[config.mk]
export PLATFORM = asap7
export DESIGN_NAME = fetch_stage
export DESIGN_NICKNAME = d
export VERILOG_FILES = /design/src/rtl/fetch_stage_pkg.sv /design/src/rtl/fetch_stage.sv
export SDC_FILE = /design/constraint.sdc
export NUM_CORES = 1
export LEC_CHECK = 0
export BUFFER_PORTS_ARGS = -buffer_cell BUFx4_ASAP7_75t_R
export CAP_MARGIN = 20
export CORE_MARGIN = 1
export CORE_UTILIZATION = 50
export CORNER = BC
export CTS_CLUSTER_SIZE = 8
export DETAILED_ROUTE_END_ITERATION = 10
export GPL_TIMING_DRIVEN = 0
export PLACE_DENSITY = 0.86
export REMOVE_ABC_BUFFERS = 1
export SLEW_MARGIN = 10
export SYNTH_ARGS = -nofsm -noshare
export SYNTH_HDL_FRONTEND = slang
export SYNTH_SLANG_ARGS = --single-unit
[constraint.sdc]
# times in ps, capacitances in fF
create_clock -name clk -period 220 [get_ports clk]
set_input_delay 11 -clock clk [delete_from_list [all_inputs] [get_ports clk]]
set_output_delay 11 -clock clk [all_outputs]
set_load 5 [all_outputs]
[src/rtl/fetch_stage_pkg.sv]
// Shared types for the front-end fetch stage.
package fetch_stage_pkg;

  localparam int unsigned XLEN = 32;
  localparam logic [XLEN-1:0] RESET_PC_DEFAULT = 32'h1eceb000;

  // Packet pushed into the instruction queue; pc occupies the MSBs.
  typedef struct packed {
    logic [XLEN-1:0] pc;
    logic [XLEN-1:0] inst;
    logic [XLEN-1:0] pc_next;
  } fetch_pkt_t;

  typedef enum logic [1:0] {
    IDLE,
    WAIT,
    DISCARD
  } fetch_state_t;

endpackage

[src/rtl/fetch_stage.sv]
// Instruction fetch stage: owns the PC, issues one-word reads, and pushes
// {pc, inst, pc_next} packets into the instruction queue.
module fetch_stage
  import fetch_stage_pkg::*;
#(
  parameter logic [XLEN-1:0] RESET_PC = RESET_PC_DEFAULT
) (
  input  logic            clk,
  input  logic            rst,
  input  logic            redirect,
  input  logic [XLEN-1:0] redirect_pc,
  output logic [XLEN-1:0] imem_addr,
  output logic [3:0]      imem_rmask,
  input  logic [XLEN-1:0] imem_rdata,
  input  logic            imem_resp,
  input  logic            iq_full,
  output logic            iq_push,
  output fetch_pkt_t      iq_pkt
);

  fetch_state_t    r_state;
  logic [XLEN-1:0] r_pc;
  logic [XLEN-1:0] r_req_pc;
  logic            r_hold_valid;
  fetch_pkt_t      r_hold_pkt;

  fetch_state_t    w_state_next;
  fetch_pkt_t      w_resp_pkt;
  logic            w_resp_wanted;
  logic            w_can_issue;
  logic            w_drain;
  logic            w_push_resp;
  logic            w_capture;

  // Issue/push decisions; request and push are combinational so a hitting
  // downstream sustains one instruction per cycle.
  always_comb begin
    w_resp_pkt    = '{pc: r_req_pc, inst: imem_rdata, pc_next: r_req_pc + 32'd4};
    w_resp_wanted = (r_state == WAIT) && imem_resp;
    w_can_issue   = !rst && !redirect && !iq_full && !r_hold_valid &&
                    ((r_state == IDLE) || imem_resp);
    w_drain       = !rst && !redirect && r_hold_valid && !iq_full;
    w_push_resp   = !rst && !redirect && w_resp_wanted && !iq_full;
    w_capture     = !rst && !redirect && w_resp_wanted && iq_full;

    imem_addr  = r_pc;
    imem_rmask = w_can_issue ? 4'hF : 4'h0;
    iq_push    = w_drain || w_push_resp;
    iq_pkt     = r_hold_valid ? r_hold_pkt : w_resp_pkt;
  end

  // Next state: redirect wins; an outstanding request without a response
  // must still be drained, so it moves to DISCARD.
  always_comb begin
    w_state_next = r_state;
    if (redirect) begin
      w_state_next = ((r_state != IDLE) && !imem_resp) ? DISCARD : IDLE;
    end else if (w_can_issue) begin
      w_state_next = WAIT;
    end else if ((r_state != IDLE) && imem_resp) begin
      w_state_next = IDLE;
    end
  end

  // State, PC, outstanding-request address and single-entry hold buffer.
  always_ff @(posedge clk) begin
    if (rst) begin
      r_state      <= IDLE;
      r_pc         <= RESET_PC;
      r_req_pc     <= RESET_PC;
      r_hold_valid <= 1'b0;
      r_hold_pkt   <= '0;
    end else begin
      r_state <= w_state_next;
      if (redirect) begin
        r_pc <= redirect_pc;
      end else if (w_can_issue) begin
        r_pc <= r_pc + 32'd4;
      end
      if (w_can_issue) begin
        r_req_pc <= r_pc;
      end
      if (redirect || w_drain) begin
        r_hold_valid <= 1'b0;
      end else if (w_capture) begin
        r_hold_valid <= 1'b1;
        r_hold_pkt   <= w_resp_pkt;
      end
    end
  end

endmodule

==> flow_summary.yaml, run 1 <==
clock_tree:
  insertion_delay_ps: 65
  root_buffer: "BUFx4"
  cts_made_buffers: 17
  cts_tree: "done"
  htreeDepth: 4
  clk_pin_slew_ps: 16
  cts.sinks: 161
  clk_path_buf_depth: 2
sta:
  rsz0062_at_grt: "yes"
  fin_crit_sh: 1.37
  hold_violations: 0
  fin_ws_ps: -82.1
  setup_violations: 156
  clock.fmax_mhz: 3310
  slew_headroom: 0.648
  holdWs_ps: 1.25
  drv_slew: 0
  tightest_slew_ps: 113
  finalClockSkew_ps: 5.64
  fin_crit_ps: 302
run_status:
  status: "complete, but fails checks"
  violations: "negative setup slack"
min_path:
  hp-class: "input port to register"
finish:
  post-route-util: 0.756
  fin_nets: 1583
  design_area_um2: 199
  syn_to_final_growth_pct: 49.8
  drive_gt1_frac: 0.562
  diodes: 0
critical_path:
  critPathKind: "register to primary output"
  worstSetupStartpointType: "register"
  crit_arrival_ps: 291
  critPathCaptureType: "primary output"
  cp_max_fo: 4
  worst_ep_required_time_ps: 209
global_route:
  gr-total-overflow: 0
  track_usage: 0.134
  grt_pass1_wl_um: 5860
  grt_max_degree: 69
  first_global_vias: 11000
route:
  first_pass_iters: 4
  wl_m4_um: 503
  vias_per_cell: 7.50
  num_vias: 12400
  drc: 0
  wl_m2_um: 1410
  wl_um: 4220
  top_layer_used: "M5"
  wl_per_cell_um: 2.56
  wl_m3_um: 2180
  ant_nets: 0
  first_iter_violations: 313
floorplanning:
  dieWidth_um: 18.3
  core_area_um2: 263
  dieArea_um2: 335
  initial_core_util: 0.505
  top_level_ports: 202
  die_h_um: 18.3
  num_rows: 60
pwr:
  switching_share: 0.307
  power.leakage_nw: 171
  power_density_nw_per_um2: 14700
  seq_power_share: 0.403
  intPower_mw: 2.03
  switching_power_uw: 900
  clkPwrFrac: 0.385
  pwr-share-comb: 0.211
  p_total_mw: 2.93
  vdd_ir_drop_max_v: 0.00846
yosys:
  ys_types: 37
  netlist_instances: 1120
  synth_area_um2: 133
  ys_seq_area_frac: 0.353
  synth.avg_cell_area_um2: 0.119
  ys_ff_latch: 161
  yosys_warnings: 1
placed_design:
  hpwl_um: 1940
  io_buffers: 201
  place_area_um2: 152
  gp_routability_congestion: 0.535
flow_run:
  maxCapViolCount: 0
[state kept, by name (all words and copies together), names as in the netlist]
name / cells
r_hold_valid: 1
r_state: 2
imem_addr: 32
r_hold_pkt: 94
r_req_pc: 32
[power groups by stage]
stage	combinational, mW	clock, mW	sequential [mW]
4_1_cts	0.570	1.12	1.18
6_report	0.620	1.13	1.18
3_5_place_dp	0.440	0	1.22
5_1_grt	0.634	1.16	1.18
3_3_place_gp	0.441	0	1.22
2_1_floorplan	0.277	0	1.21
[critical path, cell delays in order (launching register included)]
cell and delay (ps):
DFFHQNx2 45, OR5x2 46, OR4x2 44, OR3x1 27, OA211x2 27, AO21x2 19, BUFx6f 14
[path summary, 6_finish.rpt]
check                           cells after the start  slack, ps           start              to
worst min register to register                      2         43  r_hold_pkt[16]  r_hold_pkt[16]
worst max-delay path                                6        -82     r_req_pc[2]      iq_pkt[20]
worst max register to register                     10        -28    r_hold_valid   imem_addr[16]
worst min-delay path                                5          1   imem_rdata[2]  r_hold_pkt[34]
[repair_timing]
action	in CTS	in global routing
hold buffers	129	2
pin swaps	63	83
cloned	33	8
setup buffers	70	42
endpoints found under the setup margin	208	188
endpoints found under the hold margin	81	2
gates resized for setup	362	130
[cells in the mapped netlist]
library cell,instances,area share
OAI21x1,17,0.015
OR4x2,3,0.0026
OR2x2,11,0.0072
INVx1,149,0.049
OR5x1,7,0.0061
AO21x2,2,0.0015
AO22x1,1,0.00099
OR3x1,43,0.028
NOR3x1,7,0.0084
XOR2x2,8,0.0097
AO32x1,9,0.0079
OR3x4,2,0.0020
AND2x2,25,0.016
OR4x1,27,0.021
AO21x1,63,0.041
INVx2,2,0.00088
OA31x2,1,0.0016
BUFx3,9,0.0059
OA22x2,1,0.0011
OA21x2,86,0.066
AND3x1,19,0.013
OR2x4,1,0.00088
NAND3x1,2,0.0024
OR3x2,1,0.00077
OAI22x1,1,0.0011
BUFx2,92,0.050
AOI21x1,17,0.015
NAND2x1,185,0.12
XNOR2x2,13,0.016
NOR2x1,37,0.024
AND5x1,1,0.00088
OA211x2,101,0.089
BUFx6f,4,0.0044
AO31x2,2,0.0035
AO221x1,7,0.0077
AOI211x1,3,0.0039
DFFHQNx1,161,0.35
[cell usage in the layout (no fill, tap or decap), types with 53 or more instances in the layout]
cell	Yosys	routed
OA21x2	86	86
DFFHQNx1	161	145
BUFx6f	4	118
NAND2x1	185	132
INVx1	149	148
BUFx2	92	131
BUFx4	0	110
NAND2x2	0	53
BUFx3	9	55
OA211x2	101	101
AO21x1	63	61
[cell type report]
| cell class | count | area, um^2 |
|---|---|---|
| clock buffers | 18 | 3.81 |
| repair buffers | 461 | 55.4 |
| repair inverters | 13 | 1.81 |
| inverters | 151 | 7.41 |
| multi-input cells | 709 | 76.7 |
| fillers | 1011 | 64.2 |
| well taps | 120 | 3.50 |
| clock inverters | 14 | 3.35 |
| flip-flops and latches | 161 | 47.2 |
[cell families after synthesis]
kind of cell           share of synthesized area
XOR/XNOR                                  0.0253
AND/OR/NAND/NOR                            0.255
buffers and inverters                      0.111
flip-flops                                 0.353
AO/OA/AOI/OAI                              0.255
[through the flow]
| step | instances | setup TNS, ps | setup slack (ps) |
|---|---|---|---|
| 6_report | 1647 | -4044 | -82.1 |
| 5_1_grt | 1647 | -4852 | -87.3 |
| 4_1_cts | 1608 | -4416 | -78.6 |
| 3_5_place_dp | 1344 | -13921 | -213 |
| 3_3_place_gp | 1336 | -118330 | -885 |
| 2_1_floorplan | 1015 | -88972 | -739 |
[metal layers]
| layer | vias to the layer above | global-route usage |
|---|---|---|
| M3 | 1052 | 0.285 |
| M1 | 4526 | - |
| M2 | 6627 | 0.307 |
| M7 | - | 0 |
| M4 | 145 | 0.0338 |
| M5 | 0 | 0.0250 |
| M6 | 0 | 0 |
No activity file was read; power rests on OpenSTA's default activity.
==> run 2: changes to the inputs <==
--- a/config.mk
+++ b/config.mk
@@ -10,6 +10,7 @@
 export CORE_MARGIN = 1
 export CORE_UTILIZATION = 50
 export CORNER = BC
+export CTS_BUF_LIST = BUFx4_ASAP7_75t_R
 export CTS_CLUSTER_SIZE = 8
 export DETAILED_ROUTE_END_ITERATION = 10
 export GPL_TIMING_DRIVEN = 0
==> run 2 against run 1 <==
  * The run still ends with negative setup slack unresolved
  * Non-clock buffer count shrank 14
  * Combinational power shrank 2%
  * Worst setup slack gained 5.7 ps
  * First-iteration DRC count shrank 9.3%
  * Register-to-register slack is essentially flat
  * Via count shrank 1.1%
  * Clock power shrank 30%
  * Highest routed layer unchanged
  * Routed wire length shrank 4.2%
  * Clock skew grew 0.59 ps
  * Sequential cell count is the same
==> flow_summary.yaml, run 2 (same netlist as run 1, synthesis figures left out) <==
run_status:
  status: "complete, but fails checks"
  violations: "negative setup slack"
floorplanning:
  initial_core_util: 0.505
  dieWidth_um: 18.3
  num_rows: 60
  die_h_um: 18.3
  core_area_um2: 263
  top_level_ports: 202
  dieArea_um2: 335
placed_design:
  gp_routability_congestion: 0.535
  dpl_worst_slack_ps: -213
  dp_cells: 1344
  hpwl_um: 1940
  io_buffers: 201
pwr:
  vdd_ir_drop_max_v: 0.00689
  power.leakage_nw: 171
  power_density_nw_per_um2: 13100
  switching_share: 0.332
  seq_power_share: 0.456
  pwr-share-comb: 0.235
  switching_power_uw: 857
  clkPwrFrac: 0.309
  intPower_mw: 1.72
clock_tree:
  root_buffer: "BUFx4"
  clk_pin_slew_ps: 26
  clk_path_buf_depth: 2
  insertion_delay_ps: 60
  cts.sinks: 161
  cts_made_buffers: 17
  htreeDepth: 4
  cts_tree: "done"
min_path:
  hp-class: "input port to register"
route:
  first_pass_iters: 4
  ant_nets: 0
  wl_per_cell_um: 2.48
  drc: 0
  first_iter_violations: 284
  wl_um: 4050
  num_vias: 12200
  vias_per_cell: 7.48
global_route:
  gr-total-overflow: 0
  grt_max_degree: 69
  grt_pass1_wl_um: 5720
  first_global_vias: 10800
  track_usage: 0.131
critical_path:
  critPathCaptureType: "primary output"
  crit_arrival_ps: 285
  worstSetupStartpointType: "register"
  critPathKind: "register to primary output"
  worst_ep_required_time_ps: 209
  cp_max_fo: 4
sta:
  fin_crit_sh: 1.35
  fin_crit_ps: 296
  holdWs_ps: 2.48
  slew_headroom: 0.647
  finalClockSkew_ps: 6.23
  tightest_slew_ps: 113
  drv_slew: 0
  clock.fmax_mhz: 3370
  setup_violations: 152
  fin_ws_ps: -76.3
  rsz0062_at_grt: "yes"
  hold_violations: 0
finish:
  final_common_cell: "INVx1"
  drive_gt1_frac: 0.554
  diodes: 0
  mostFrequentLayoutCells: "INVx1 (148), DFFHQNx1 (146), NAND2x1 (138), BUFx6f (132), BUFx4 (121)"
  fin_nets: 1569
  syn_to_final_growth_pct: 48.0
  largest_reg_flops: 94
  regMostFlops: "r_hold_pkt"
  finalNonFillerCells: 1633
flow_run:
  maxCapViolCount: 0
## run 2: cell types whose count changed in the layout (fill, tap and decap cells not counted), moves of 3 or more
cell	delta
BUFx2	-26
BUFx10	-16
BUFx6f	+14
BUFx4	+11
NAND2x1	+6
NAND2x2	-6
BUFx3	+4
INVx11	+3
INVx4	+3
INVx8	-3
## run 2: layout make-up
class                   count  area, um^2
multi-input cells         709        76.3
fillers                  1061        66.6
repair buffers            447        55.3
flip-flops and latches    161        47.2
inverters                 151        7.41
well taps                 120        3.50
clock inverters            15        3.44
repair inverters           13        1.88
clock buffers              17        1.74
## run 2: power groups by stage
| stage | Combinational [mW] | Clock (mW) | Sequential, mW |
|---|---|---|---|
| after global placement | 0.441 | 0 | 1.22 |
| after floorplan | 0.277 | 0 | 1.21 |
| final | 0.606 | 0.796 | 1.17 |
| after CTS | 0.552 | 0.793 | 1.17 |
| after global routing | 0.621 | 0.826 | 1.18 |
| after detailed placement | 0.440 | 0 | 1.22 |
## run 2: timing repair
action | in CTS | in global routing
setup endpoints to repair | 209 | 190
resized for setup | 356 | 138
pin swaps | 62 | 80
gates cloned | 32 | 8
setup buffers | 72 | 53
hold endpoints to repair | 77 | 7
hold buffers | 98 | 7
## run 2: per-layer routing
layer,GRT usage,vias up,routed length [um]
M1,-,4498,-
M4,0.0374,139,473
M6,0,0,0
M3,0.274,999,2100
M7,0,-,0
M2,0.302,6582,1380
M5,0.0249,0,94
## run 2: worst max-delay path: stages (launching register included)
cell	delay (ps)
DFFHQNx2	47
OR5x2	46
OR4x2	43
OR3x1	27
OA211x2	27
AO21x2	19
BUFx6f	14
## run 2: worst paths after layout
| path | startpoint | to | slack, ps | cells past startpoint |
|---|---|---|---|---|
| worst max-delay path | r_req_pc[2] | iq_pkt[20] | -76 | 6 |
| worst max register to register | r_hold_valid | imem_addr[23] | -27 | 11 |
| worst min register to register | imem_addr[9] | r_req_pc[9] | 42 | 1 |
| worst min-delay path | imem_rdata[1] | r_hold_pkt[33] | 2 | 5 |
## run 2: metrics by stage
stage	area (um^2)	total power [mW]	util	setup TNS [ps]
after CTS	186	2.51	0.708	-4074
final	197	2.58	0.747	-4002
after detailed placement	152	1.66	0.576	-13921
after global routing	197	2.62	0.747	-4859
after floorplan	125	1.49	-	-88972
after global placement	149	1.66	0.565	-118330
